--- config.mk ---
export PLATFORM = asap7
export DESIGN_NAME = dev_bus_arbiter
export DESIGN_NICKNAME = d
export VERILOG_FILES = /design/src/rtl/dev_arb_pkg.sv /design/src/rtl/dev_arb_rr_pick.sv /design/src/rtl/dev_bus_arbiter.sv
export SDC_FILE = /design/constraint.sdc
export NUM_CORES = 1
export LEC_CHECK = 0
export ABC_AREA = 1
export BUFFER_PORTS_ARGS = -buffer_cell BUFx2_ASAP7_75t_R
export CAP_MARGIN = 20
export CORE_UTILIZATION = 56
export CORNER = TC
export DETAILED_ROUTE_END_ITERATION = 10
export PLACE_DENSITY_LB_ADDON = 0.15
export SYNTH_ARGS = -nofsm -noshare
export SYNTH_HDL_FRONTEND = slang
export SYNTH_SLANG_ARGS = --single-unit
--- constraint.sdc ---
# times in ps, capacitances in fF
create_clock -name clk -period 630 [get_ports clk]
set_input_delay 63 -clock clk [delete_from_list [all_inputs] [get_ports clk]]
set_output_delay 63 -clock clk [all_outputs]
set_load 2 [all_outputs]
--- src/rtl/dev_arb_pkg.sv ---
// Shared types and constants for the two-master device bus arbiter.
// The optional bus-lock feature is enabled with the DEV_ARB_LOCK_EN macro.
package dev_arb_pkg;

   localparam int RD_LAT_DEFAULT = 2;
   localparam int CNT_W          = 4;

   typedef enum logic [1:0] {
      IDLE = 2'd0,
      WAIT = 2'd1,
      RESP = 2'd2
   } arb_state_t;

   typedef logic m_idx_t;

   localparam m_idx_t M_CPU = 1'b0;
   localparam m_idx_t M_DMA = 1'b1;

   // One-hot request/ack mask for a master index.
   function automatic logic [1:0] idx_mask(input m_idx_t idx);
      logic [1:0] mask;
      mask = (idx == M_DMA) ? 2'b10 : 2'b01;
      return mask;
   endfunction

endpackage

--- src/rtl/dev_arb_rr_pick.sv ---
// Combinational winner selection for two masters: round-robin on contention,
// optionally restricted to the lock owner while a lock is active.
module dev_arb_rr_pick
   import dev_arb_pkg::*;
(
   input  logic [1:0] i_req,
   input  m_idx_t     i_last_gnt,
   input  logic       i_lock_active,
   input  m_idx_t     i_lock_owner,
   output logic       o_gnt_valid,
   output m_idx_t     o_gnt_idx
);

   logic [1:0] w_elig;

   // Masks off every master except the owner while a lock is held.
   always_comb begin
      if (i_lock_active) begin
         w_elig = i_req & idx_mask(i_lock_owner);
      end else begin
         w_elig = i_req;
      end
   end

   // Single requester wins outright; on contention the master not granted last wins.
   always_comb begin
      o_gnt_valid = 1'b0;
      o_gnt_idx   = M_CPU;
      case (w_elig)
         2'b01: begin
            o_gnt_valid = 1'b1;
            o_gnt_idx   = M_CPU;
         end
         2'b10: begin
            o_gnt_valid = 1'b1;
            o_gnt_idx   = M_DMA;
         end
         2'b11: begin
            o_gnt_valid = 1'b1;
            o_gnt_idx   = ~i_last_gnt;
         end
         default: begin
            o_gnt_valid = 1'b0;
            o_gnt_idx   = M_CPU;
         end
      endcase
   end

endmodule

--- src/rtl/dev_bus_arbiter.sv ---
// Two-master (CPU/DMA) arbiter driving one device bus with fixed read latency RD_LAT.
// Optional bus lock via macro DEV_ARB_LOCK_EN; without it m_lock is ignored.
module dev_bus_arbiter
   import dev_arb_pkg::*;
#(
   parameter int RD_LAT = RD_LAT_DEFAULT
) (
   input  logic        clk,
   input  logic        rst_n,
   input  logic [1:0]  m_req,
   input  logic [29:0] m_addr0,
   input  logic [29:0] m_addr1,
   input  logic [31:0] m_wd0,
   input  logic [31:0] m_wd1,
   input  logic [3:0]  m_be0,
   input  logic [3:0]  m_be1,
   input  logic [1:0]  m_we,
   input  logic [1:0]  m_lock,
   output logic [1:0]  m_ack,
   output logic [31:0] m_rdata,
   output logic        busy,
   output logic [29:0] dev_addr,
   output logic [31:0] dev_wd,
   output logic [3:0]  dev_be,
   output logic        dev_we,
   input  logic [31:0] dev_rd
);

   localparam logic [CNT_W-1:0] CNT_LOAD = CNT_W'(RD_LAT - 1);

   arb_state_t       r_state;
   arb_state_t       w_state_nxt;
   logic [CNT_W-1:0] r_cnt;
   m_idx_t           r_gnt;
   m_idx_t           r_last_gnt;

   logic             w_gnt_valid;
   m_idx_t           w_gnt_idx;
   logic             w_lock_active;
   m_idx_t           w_lock_owner;
   logic             w_issue;
   logic             w_capture;
   logic [29:0]      w_sel_addr;
   logic [31:0]      w_sel_wd;
   logic [3:0]       w_sel_be;

   dev_arb_rr_pick u_pick (
      .i_req         (m_req),
      .i_last_gnt    (r_last_gnt),
      .i_lock_active (w_lock_active),
      .i_lock_owner  (w_lock_owner),
      .o_gnt_valid   (w_gnt_valid),
      .o_gnt_idx     (w_gnt_idx)
   );

`ifdef DEV_ARB_LOCK_EN
   logic   r_lock_valid;
   m_idx_t r_lock_owner;

   // Lock follows the winner's m_lock bit at every issue; only the owner can win while held.
   always_ff @(posedge clk or negedge rst_n) begin
      if (!rst_n) begin
         r_lock_valid <= 1'b0;
         r_lock_owner <= M_CPU;
      end else if (w_issue) begin
         r_lock_valid <= m_lock[w_gnt_idx];
         r_lock_owner <= w_gnt_idx;
      end else begin
         r_lock_valid <= r_lock_valid;
         r_lock_owner <= r_lock_owner;
      end
   end

   assign w_lock_active = r_lock_valid;
   assign w_lock_owner  = r_lock_owner;
`else
   // m_lock is folded into a constant-zero term: connected but inert.
   assign w_lock_active = &{1'b0, m_lock};
   assign w_lock_owner  = M_CPU;
`endif

   // State register.
   always_ff @(posedge clk or negedge rst_n) begin
      if (!rst_n) begin
         r_state <= IDLE;
      end else begin
         r_state <= w_state_nxt;
      end
   end

   // Next-state logic.
   always_comb begin
      w_state_nxt = r_state;
      case (r_state)
         IDLE: begin
            if (w_gnt_valid) begin
               w_state_nxt = WAIT;
            end else begin
               w_state_nxt = IDLE;
            end
         end
         WAIT: begin
            if (r_cnt == {CNT_W{1'b0}}) begin
               w_state_nxt = RESP;
            end else begin
               w_state_nxt = WAIT;
            end
         end
         RESP:    w_state_nxt = IDLE;
         default: w_state_nxt = IDLE;
      endcase
   end

   // Output decode: issue/capture strobes and the winner's request fields.
   always_comb begin
      w_issue   = (r_state == IDLE) && w_gnt_valid;
      w_capture = (r_state == WAIT) && (r_cnt == {CNT_W{1'b0}});
      if (w_gnt_idx == M_DMA) begin
         w_sel_addr = m_addr1;
         w_sel_wd   = m_wd1;
         w_sel_be   = m_be1;
      end else begin
         w_sel_addr = m_addr0;
         w_sel_wd   = m_wd0;
         w_sel_be   = m_be0;
      end
   end

   // Registered datapath and master-facing outputs.
   always_ff @(posedge clk or negedge rst_n) begin
      if (!rst_n) begin
         r_cnt      <= {CNT_W{1'b0}};
         r_gnt      <= M_CPU;
         r_last_gnt <= M_DMA;
         m_ack      <= 2'b00;
         m_rdata    <= 32'h0000_0000;
         busy       <= 1'b0;
         dev_addr   <= 30'h0000_0000;
         dev_wd     <= 32'h0000_0000;
         dev_be     <= 4'h0;
         dev_we     <= 1'b0;
      end else begin
         if (w_issue) begin
            r_gnt      <= w_gnt_idx;
            r_last_gnt <= w_gnt_idx;
            r_cnt      <= CNT_LOAD;
            dev_addr   <= w_sel_addr;
            dev_wd     <= w_sel_wd;
            dev_be     <= w_sel_be;
            dev_we     <= m_we[w_gnt_idx];
            busy       <= 1'b1;
         end else begin
            dev_we <= 1'b0;
            if ((r_state == WAIT) && (r_cnt != {CNT_W{1'b0}})) begin
               r_cnt <= r_cnt - {{(CNT_W-1){1'b0}}, 1'b1};
            end else begin
               r_cnt <= r_cnt;
            end
            if (r_state == RESP) begin
               busy <= 1'b0;
            end else begin
               busy <= busy;
            end
         end

         // Write transactions also capture dev_rd; the value is simply unused then.
         if (w_capture) begin
            m_rdata <= dev_rd;
            m_ack   <= idx_mask(r_gnt);
         end else if (r_state == RESP) begin
            m_ack <= 2'b00;
         end else begin
            m_ack <= m_ack;
         end
      end
   end

endmodule

### Word level (Yosys, flattened, before mapping)

Cells that the tools add are included.

| word-level totals | value |
|---|---|
| flip-flop bits (word level) | 110 |
| latch bits | 0 |
| RAM bits | 0 |
| bits in read-only memories | 0 |
| word-level logic and storage cells | 47 |
| memories kept | 0 |

| operators by class | value |
|---|---|
| $add $sub $neg | 1 |
| $mul | 0 |
| divide/modulo/power cells | 0 |
| order comparisons | 1 |
| equality and inequality tests | 5 |
| shift operators | 0 |
| mux-type cells | 18 |
| bitwise logic cells | 1 |
| reductions and logical operators | 10 |

Operator list:

| cell | number |
|---|---|
| 32-bit 2-to-1 mux | 1 |
| 30-bit 2-to-1 mux | 1 |
| 4-bit 2-to-1 mux | 3 |
| 2-bit 2-to-1 mux | 4 |
| 1-bit 2-to-1 mux | 7 |
| 2-bit == test, second input constant | 3 |
| 2-bit nonzero test | 3 |
| 2-bit by 1-bit == test with 1-bit output, second input constant | 2 |
| 4-bit zero test | 1 |
| 2-bit one-hot mux with 2 select lines | 1 |
| 4-bit nonzero test | 1 |
| 4-bit by 1-bit subtractor with 4-bit output, second input constant | 1 |
| 1-bit logical AND | 3 |
| 3-bit OR reduction | 1 |
| 2-bit zero test | 1 |
| 1-bit by 2-bit < comparator with 1-bit output, second input constant | 1 |
| 1-bit one-hot mux with 2 select lines | 1 |
| 1-bit NOT | 1 |

### Depth between registers and ports, before layout

Gate-level depths: netlist of the first run.

| logic depth | value |
|---|---|
| depth after elaboration | 5 |
| gate-level depth with buffers | 7 |
| depth with buffers taken out | 6 |

### Hierarchy

A second synthesis of the first run with hierarchy kept.

| second synthesis, totals | value |
|---|---|
| cells, all modules | 632 |
| area, all modules | 88.471 um^2 |

Modules (own cells, without submodules):

| module | times used | cells an instance | area an instance (um^2) |
|---|---|---|---|
| dev_bus_arbiter | 1 | 625 | 87.830 |
| dev_arb_rr_pick | 1 | 7 | 0.642 |

### Worst setup path after synthesis of the first run

OpenSTA, ideal clock, no wires.

| timing path | value |
|---|---|
| path kind | register to register |
| start | register r_state[0] |
| end | register m_rdata[10] |
| setup time | 26.9 ps |
| data arrival time | 231.9 ps |
| data required time | 603.1 ps |
| setup slack | 371.2 ps |
| cell stages (with the launch flop) | 8 |
| period minus slack after synthesis | 258.8 ps |
| path through | DFFASRHQNx1 > INVx1 > NAND2x2 > INVx4 > NAND2x2 > INVx3 > BUFx4f > OAI21x1 |

| between the ends | value |
|---|---|
| cells in the longest elaborated chain, start to end | 2 |

Ends and longest elaborated chain:

| element | line | source |
|---|---|---|
| start, declared | dev_bus_arbiter.sv:31 | `arb_state_t r_state;` |
| start signal, assigned | dev_bus_arbiter.sv:87 | `r_state <= w_state_nxt;` |
| 2-bit by 1-bit == test with 1-bit output | dev_bus_arbiter.sv:117 | `w_capture = (r_state == WAIT) && (r_cnt == {CNT_W{1'b0}});` |
| 1-bit logical AND | dev_bus_arbiter.sv:117 |  |
| end signal, assigned | dev_bus_arbiter.sv:168 | `m_rdata <= dev_rd;` |
| end, declared | dev_bus_arbiter.sv:20 | `output logic [31:0] m_rdata,` |

No other way between the ends.
A chain may end at the register's enable or synchronous reset.

### Worst setup path in the final report of the first run

| timing path | value |
|---|---|
| start | register r_state[1] |
| end | register dev_addr[26] |

| between the ends | value |
|---|---|
| cells in the longest elaborated chain, start to end | 2 |

Ends and longest elaborated chain:

| element | line | source |
|---|---|---|
| 2-bit zero test | dev_bus_arbiter.sv:116 | `w_issue = (r_state == IDLE) && w_gnt_valid;` |
| 1-bit logical AND | dev_bus_arbiter.sv:116 |  |
| end signal, assigned | dev_bus_arbiter.sv:147 | `dev_addr <= w_sel_addr;` |
| end, declared | dev_bus_arbiter.sv:22 | `output logic [29:0] dev_addr,` |

No other way between the ends.

==> impl_metrics.csv, run 1 <==
group,metric,value,unit
placement,gp_congestion,0.581,
sta,relSlewSlack,0.358,
logic_synthesis,syn_inst,758,
drt,wl_per_cell,1.62,µm
global_routing,grt_pass1_vias,6741,
worst_setup_path,rrSetupSlack,189,ps
power_and_ir_drop,p_per_area,9660,nW/µm²
drt,via_per_inst,5.78,
logic_synthesis,synth-seq-cells,110,
cts,cts_buffers,9,
drt,drt-pass1-iter-count,5,
worst_setup_path,cp.arrival,491,ps
floorplan,start_util,0.570,
worst_setup_path,cp_max_fo,36,
sta,finalWorstSetupSlack,189,ps
sta,tightest_slew,206,ps
floorplan,row_count,48,
finish,multi_input_area,43.9,µm²
power_and_ir_drop,peakVddDrop,0.00286,V
floorplan,die_x,15.1,µm
floorplan,die_y,15.1,µm
finish,regArea,41.7,µm²
cts,postCtsSetupRepairBufs,0,
worst_setup_path,end_kind,"register",
power_and_ir_drop,power.leakage,75.9,nW
sta,slew_violations,0,
logic_synthesis,ys.flop_type,"DFFASRHQNx1",
placement,dpl_cell_area,122,µm²
placement,port_buffers,271,
worst_setup_path,max_stage_delay,106,ps
worst_hold_path,hold_path_class,"input port to async pin",
drt,drt-total-wl,1970,µm
cts,cts_tree,"built",
finish,final-instance-count-excl-fill,1221,
drt,drt_iter0_markers,131,
worst_setup_path,rr_startpoint,"r_state[1]",
sta,hold_viol_final,0,
finish,fillers,971,
cts,cts.path.max_buffers,2,
global_routing,grt_pass1_wl,3170,µm
worst_setup_path,rr_endpoint,"dev_addr[26]",
sta,fmax,2270,MHz
sta,fin_crit,441,ps
worst_setup_path,ff2ff_path_depth,6,
worst_setup_path,path_class,"register to register",
cts,clk_latency,68,ps
floorplan,io_pins,274,
cts,cts_resized,0,
finish,layout.nets,1292,
drt,vias,7052,
worst_setup_path,required,680,ps
run,timing.max_cap.violations,0,
finish,final_cell_mix,"270 x BUFx2, 206 x NAND2x1, 176 x INVx1, 110 x DFFASRHQNx1, 110 x TIEHIx1",
cts,htree_levels,3,
run_status,status,"complete, no violations",
finish,antenna_cells,0,
cts,clk_transition_reported_paths,33,ps
cts,root_buffer,"BUFx4",
logic_synthesis,synth.cell_area,96.6,µm²
power_and_ir_drop,power,1.20,mW
logic_synthesis,yosysSeqAreaShare,0.432,
floorplan,core_area,169,µm²
worst_setup_path,worstPathCellList,"INVx1 > NOR2x2 > INVx3 > BUFx6f > NAND2x1 > OAI21x1",
finish,post-route-util,0.733,
drt,drcViolationCount,0,
finish,area_growth,28.4,%
logic_synthesis,synth_area_per_cell,0.127,µm²
sta,hold_slack,5.86,ps
drt,ant_nets,0,
placement,dp.cells,1204,
sta,setup_viol,0,
sta,fin_crit_sh,0.701,
global_routing,grt.overflow.total,0,
logic_synthesis,yosysWarningCount,1,
global_routing,grt_max_degree,99,
sta,fin_setup_tns,0,ps
sta,grt_setup_unrepaired,"false",
cts,cts.sinks,110,
sta,clock_skew,5.32,ps
finish,drive_above_1_share,0.270,
logic_synthesis,synth.distinct_cells,21,
worst_setup_path,critPathLaunchType,"register",
worst_setup_path,critPathSlowestCell,"INVx3",
finish,final_common_cell,"BUFx2",
finish,design_area,124,µm²
cts,holdBufCountCts,0,
logic_synthesis,async_flop_share,1.00,
placement,pre_cts_slack,202,ps
floorplan,dieArea,229,µm²
global_routing,grt.total_usage,0.107,
placement,hpwlAfterDp,1500,µm
==> worst max path at each step <==
stage                from            to  depth (start not counted)
2_1_floorplan  r_state[0]   m_rdata[10]                          7
3_3_place_gp   r_state[1]  dev_addr[20]                          6
3_5_place_dp   r_state[1]  dev_addr[20]                          6
4_1_cts        r_state[1]     dev_wd[6]                          6
5_1_grt        r_state[1]  dev_addr[23]                          6
6_report       r_state[1]  dev_addr[26]                          6
==> final cells by class <==
class                           count  area share
Multi-Input combinational cell    431       0.354
Sequential cell                   110       0.336
Timing Repair Buffer              279       0.169
Inverter                          179      0.0639
Tie cell                          110      0.0388
Tap cell                           96      0.0226
Clock buffer                       10     0.00905
Clock inverter                      6     0.00682
==> sequential cells by signal, indices dropped and copies added, names as in the netlist <==
| register | count |
|---|---|
| r_state | 2 |
| busy | 1 |
| r_cnt | 4 |
| dev_we | 1 |
| r_last_gnt | 1 |
| r_gnt | 1 |
| dev_wd | 32 |
| dev_be | 4 |
| m_rdata | 32 |
| m_ack | 2 |
| dev_addr | 30 |
==> layer usage <==
| metal | part of all wire | vias up | global-route usage | routed length (µm) |
|---|---|---|---|---|
| M6 | 0 | 0 | 0 | 0 |
| M2 | 0.33 | 3604 | 0.239 | 659 |
| M5 | 0.075 | 0 | 0.0525 | 147 |
| M4 | 0.16 | 141 | 0.0587 | 324 |
| M3 | 0.43 | 481 | 0.185 | 842 |
| M7 | 0 | - | 0 | 0 |
| M1 | - | 2826 | - | - |
==> cell usage after synthesis, types with 5 or more instances <==
cell	count	share of area
NOR2x1	68	0.062
NAND3x1	33	0.055
DFFASRHQNx1	110	0.43
NAND2x1	206	0.19
BUFx3	5	0.0045
BUFx2	28	0.021
OAI21x1	105	0.13
AOI21x1	8	0.0097
INVx1	176	0.080
==> power by group <==
group	leakage [nW]	internal [mW]	switching (mW)	total, mW
Sequential	18.9	0.351	0.0494	0.401
Combinational	54.8	0.250	0.435	0.684
Clock	2.17	0.0388	0.0748	0.114
Total	75.9	0.640	0.559	1.20
==> critical path: cells and delay by family, from the launching register on <==
kind	cells	cell delay [ps]
AO/OA/AOI/OAI	1	11
buffers and inverters	3	205
flip-flops	1	77
AND/OR/NAND/NOR	2	91
==> kinds of logic after synthesis <==
family	after synthesis	synth area share
and+or+nand+nor	314	0.313
buffers and inverters	216	0.113
AOI/OAI and AO/OA	116	0.140
DFF	110	0.432
xor gates and xnor gates	1	0.00166
other	1	0.000453
(Power assumes the default switching activity.)
==> run 2: changes to the inputs <==
--- a/config.mk
+++ b/config.mk
@@ -8,7 +8,7 @@
 export ABC_AREA = 1
 export BUFFER_PORTS_ARGS = -buffer_cell BUFx2_ASAP7_75t_R
 export CAP_MARGIN = 20
-export CORE_UTILIZATION = 56
+export CORE_UTILIZATION = 47
 export CORNER = TC
 export DETAILED_ROUTE_END_ITERATION = 10
 export PLACE_DENSITY_LB_ADDON = 0.15
==> constraint.sdc (replaced) <==
# times in ps, capacitances in fF
create_clock -name clk -period 390 [get_ports clk]
set_input_delay 39 -clock clk [delete_from_list [all_inputs] [get_ports clk]]
set_output_delay 39 -clock clk [all_outputs]
set_load 2 [all_outputs]
==> impl_metrics.csv, run 2 (synthesis results as in run 1) <==
group,metric,value,unit
run_status,status,"complete, no violations",
cts,cts_tree,"built",
worst_hold_path,hold_path_class,"input port to register",
floorplan,io_pins,274,
floorplan,core_area,200,µm²
power_and_ir_drop,peakVddDrop,0.00637,V
floorplan,row_count,52,
cts,root_buffer,"BUFx4",
worst_hold_path,worstHoldStart,"m_addr0[7]",
drt,drt-total-wl,2240,µm
sta,tightest_slew,244,ps
worst_hold_path,min_path_cells,5,
floorplan,die_x,16.3,µm
sta,fin_crit,333,ps
finish,antenna_cells,0,
global_routing,grt.total_usage,0.104,
drt,drcViolationCount,0,
drt,drt-pass1-iter-count,4,
sta,clock_skew,6.76,ps
run,timing.max_cap.violations,0,
worst_hold_path,min_to,"dev_addr[7]",
finish,area_growth,42.8,%
cts,cts_buffers,9,
finish,layout.nets,1479,
cts,holdBufCountCts,177,
finish,final_common_cell,"BUFx2",
finish,reg.largest.list,"dev_wd: 32 flops, m_rdata: 32 flops, dev_addr: 30 flops",
drt,drt_iter0_markers,111,
sta,fmax,3000,MHz
worst_setup_path,required,455,ps
drt,wl_m4,300,µm
cts,cts.sinks,110,
placement,gp_congestion,0.542,
worst_setup_path,ff2ff_path_depth,6,
power_and_ir_drop,p_per_area,15200,nW/µm²
global_routing,grt_max_degree,75,
cts,postCtsSetupRepairBufs,0,
drt,wl_m2,764,µm
sta,relSlewSlack,0.238,
drt,wl_per_cell,1.58,µm
cts,htree_levels,3,
floorplan,die_y,16.3,µm
global_routing,grt_pass1_vias,7782,
cts,cts.path.max_buffers,2,
global_routing,grt_pass1_wl,3600,µm
finish,post-route-util,0.689,
power_and_ir_drop,power,2.09,mW
cts,clk_transition_reported_paths,36,ps
placement,hpwlAfterDp,1580,µm
cts,clk_latency,69,ps
sta,fin_crit_sh,0.854,
worst_setup_path,rr_startpoint,"r_state[1]",
finish,drive_above_1_share,0.374,
floorplan,dieArea,267,µm²
drt,vias,7905,
worst_setup_path,cp.arrival,398,ps
sta,hold_viol_final,0,
worst_setup_path,end_kind,"register",
drt,via_per_inst,5.58,
drt,m3WireLength,1060,µm
drt,ant_nets,0,
floorplan,start_util,0.483,
sta,grt_setup_unrepaired,"false",
worst_setup_path,critPathLaunchType,"register",
worst_setup_path,rr_endpoint,"dev_wd[27]",
placement,port_buffers,271,
sta,fin_setup_tns,0,ps
global_routing,grt.overflow.total,0,
power_and_ir_drop,power.leakage,88.9,nW
worst_setup_path,cp_max_fo,72,
sta,slew_violations,0,
cts,cts_resized,0,
worst_setup_path,rrSetupSlack,57,ps
finish,final_cell_mix,"455 x BUFx2, 206 x NAND2x1, 176 x INVx1, 110 x DFFASRHQNx1, 110 x TIEHIx1",
sta,setup_viol,0,
worst_setup_path,path_class,"register to register",
run 2: worst max-delay path by stage:
stage | start | endpoint | cells after the start
6_report | r_state[1] | dev_wd[27] | 6
5_1_grt | r_state[1] | dev_addr[12] | 7
4_1_cts | r_state[1] | dev_be[2] | 7
3_5_place_dp | r_cnt[0] | m_rdata[10] | 5
3_3_place_gp | r_state[0] | m_ack[1] | 6
2_1_floorplan | r_state[0] | m_rdata[10] | 7
run 2: metal layers:
metal	track usage	vias to the layer above	part of all wire
M7	0	-	0
M6	0	0	0
M5	0.0394	0	0.054
M4	0.0508	134	0.13
M3	0.202	492	0.47
M2	0.219	4079	0.34
M1	-	3200	-
run 2: where the power goes:
group          switching (mW)  total (mW)  leakage (nW)  internal [mW]
clock network           0.127       0.181          2.09         0.0546
logic                   0.742        1.26          67.9          0.518
registers              0.0813       0.649          18.9          0.568
total                   0.950        2.09          88.9           1.14
run 2: worst max-delay path, cell delays in order, from the launching register on:
cell and delay, ps:
DFFASRHQNx1 80, INVx1 37, NOR2x2 24, BUFx6f 39, NAND2x1 50, OAI21x1 14, BUFx2 20
run 2: stage by stage:
stage / hold WS, ps / instance area [µm²] / setup slack [ps] / std cells
after detailed placement: 50.7 / 123 / 84.0 / 1215
after global placement: 50.6 / 123 / 91.4 / 1215
after floorplan: 12.3 / 101 / 131 / 867
after CTS: 0.00480 / 137 / 75.7 / 1408
after global routing: 0.134 / 138 / 60.1 / 1416
final: 2.36 / 138 / 57.1 / 1416
run 2: final cells by class:
type / count / area, µm²
tap: 104 / 3.03
fill: 1084 / 62.3
sequential: 110 / 41.7
clock inverter: 7 / 0.991
inverter: 179 / 7.93
timing repair buffer: 466 / 34.6
tie: 110 / 4.81
clock buffer: 9 / 0.919
multi-input combinational: 431 / 43.9
==> run 3: changes to the inputs <==
--- a/config.mk
+++ b/config.mk
@@ -6,7 +6,7 @@
 export NUM_CORES = 1
 export LEC_CHECK = 0
 export ABC_AREA = 1
-export BUFFER_PORTS_ARGS = -buffer_cell BUFx2_ASAP7_75t_R
+export BUFFER_PORTS_ARGS = -buffer_cell BUFx4_ASAP7_75t_R
 export CAP_MARGIN = 20
 export CORE_UTILIZATION = 47
 export CORNER = TC
==> impl_metrics.csv, run 3 (synthesis results as in run 1) <==
group,metric,value,unit
run_status,status,"complete, no violations",
placement,hpwlAfterDp,1610,µm
finish,final_common_cell,"BUFx4",
worst_setup_path,critPathLaunchType,"register",
sta,finalWorstSetupSlack,83.6,ps
drt,wl_per_cell,1.64,µm
power_and_ir_drop,pwr-share-comb,0.603,
worst_setup_path,worstPathCellList,"INVx1 > NAND2x2 > INVx4 > NAND2x2 > INVx3 > OAI21x1",
finish,final_cell_mix,"280 x BUFx4, 206 x NAND2x1, 176 x INVx1, 110 x DFFASRHQNx1, 110 x TIEHIx1",
worst_setup_path,crit_top_cell,"NAND2x2",
cts,cts.path.max_buffers,2,
run,timing.max_cap.violations,0,
drt,ant_nets,0,
floorplan,die_x,16.3,µm
finish,layout.nets,1398,
power_and_ir_drop,peakVddDrop,0.00664,V
worst_hold_path,hold_path_class,"input port to register",
drt,drt_iter0_markers,65,
sta,fmax,3260,MHz
sta,grt_setup_unrepaired,"false",
cts,clk_latency,69,ps
sta,fin_crit_sh,0.786,
drt,wl_m2,730,µm
power_and_ir_drop,intPower,1.16,mW
sta,hold_viol_final,0,
placement,port_buffers,271,
finish,multi_input_area,43.9,µm²
drt,drt-pass1-iter-count,2,
power_and_ir_drop,p_per_area,14800,nW/µm²
worst_setup_path,end_kind,"register",
worst_setup_path,path_class,"register to register",
floorplan,die_y,16.3,µm
power_and_ir_drop,p_switching,915,µW
drt,drcViolationCount,0,
finish,post-route-util,0.700,
floorplan,dieArea,267,µm²
worst_setup_path,max_stage_delay,85,ps
floorplan,start_util,0.483,
power_and_ir_drop,clkPwrFrac,0.084,
worst_setup_path,critPathSlowestCell,"DFFASRHQNx1",
sta,fin_setup_tns,0,ps
cts,cts_tree,"built",
floorplan,io_pins,274,
power_and_ir_drop,seqPwrFrac,0.313,
cts,htree_levels,3,
cts,clk_transition_reported_paths,35,ps
worst_setup_path,cp_max_fo,35,
sta,slew_violations,0,
sta,tightest_slew,172,ps
sta,relSlewSlack,0.462,
global_routing,grt.total_usage,0.101,
floorplan,row_count,52,
cts,cts.sinks,110,
sta,clock_skew,5.88,ps
drt,m3WireLength,1000,µm
drt,drt-total-wl,2190,µm
sta,hold_slack,6.26,ps
finish,area_growth,45.0,%
finish,antenna_cells,0,
sta,setup_viol,0,
drt,wl_m4,317,µm
drt,vias,7605,
placement,pre_cts_slack,92.3,ps
finish,reg.largest.list,"dev_wd: 32 flops, m_rdata: 32 flops, dev_addr: 30 flops",
cts,cts_buffers,9,
cts,cts_resized,0,
floorplan,core_area,200,µm²
finish,regArea,41.7,µm²
global_routing,grt_pass1_wl,3490,µm
worst_setup_path,cp.arrival,355,ps
sta,fin_crit,306,ps
global_routing,grt.overflow.total,0,
cts,postCtsSetupRepairBufs,0,
finish,fillers,1101,
global_routing,grt_pass1_vias,7442,
worst_setup_path,required,438,ps
power_and_ir_drop,power.leakage,97.3,nW
cts,root_buffer,"BUFx4",
placement,gp_congestion,0.561,
global_routing,grt_max_degree,77,
drt,via_per_inst,5.70,
finish,drive_above_1_share,0.333,
power_and_ir_drop,switching_share,0.442,
[run 3: cell count changes in the layout (fill, tap and decap cells not counted)]
cell | before | now
INVx8 | 2 | 0
BUFx3 | 3 | 2
INVx3 | 2 | 3
CKINVDCx5p33 | 1 | 2
BUFx2 | 455 | 104
BUFx4 | 9 | 280
BUFx6f | 8 | 6
BUFx10 | 0 | 2
[run 3: what timing repair did]
| item | 4_1_cts | 5_1_grt |
|---|---|---|
| setup endpoints to repair | 0 | 0 |
| hold endpoints to repair | 141 | 1 |
| hold buffers | 103 | 1 |
[run 3: cell type report]
class,count,share of cell area
inverter,179,0.0566
sequential,110,0.298
clock inverter,7,0.00781
timing repair buffer,385,0.262
tie,110,0.0343
multi-input combinational,431,0.313
clock buffer,9,0.00656
tap,104,0.0216
[run 3: metrics by stage]
| stage | instance area, µm² | power (mW) | cells |
|---|---|---|---|
| detailed placement | 131 | 1.90 | 1215 |
| global route | 140 | 2.16 | 1335 |
| global placement | 131 | 1.89 | 1215 |
| finish | 140 | 2.07 | 1335 |
| floorplan | 101 | 1.50 | 867 |
| CTS | 140 | 2.09 | 1334 |
[run 3: worst paths after layout]
| path | start | end | slack, ps | cells past startpoint |
|---|---|---|---|---|
| setup / recovery | r_state[0] | m_rdata[8] | 84 | 6 |
| hold / removal | m_addr0[16] | dev_addr[16] | 6 | 5 |
| setup reg to reg | r_state[0] | m_rdata[8] | 84 | 6 |
| hold reg to reg | m_rdata[22] | m_rdata[22] | 55 | 1 |
| max in group asynchronous | rst_n | m_rdata[30] | 263 | 4 |
| min in group asynchronous | rst_n | dev_wd[1] | 12 | 3 |
[run 3: routing by layer]
layer  part of all wire  vias up  global-route usage
M1                    -     3038                   -
M2                 0.33     3941               0.213
M4                 0.14      138              0.0516
M6                    0        0                   0
M7                    0        -                   0
M5                0.064        0              0.0422
M3                 0.46      488               0.191
[run 3: critical path, delay by kind of cell (launching register included)]
family                 cells  cell delay [ps]
AOI/OAI and AO/OA          1               25
and+or+nand+nor            2               56
DFF                        1               85
buffers and inverters      3              109
[run 3: power by group through the flow]
stage	clock, mW	combinational (mW)	sequential [mW]
2_1_floorplan	0	0.849	0.651
3_3_place_gp	0	1.23	0.659
3_5_place_dp	0	1.24	0.662
4_1_cts	0.179	1.26	0.649
5_1_grt	0.186	1.31	0.657
6_report	0.175	1.25	0.648
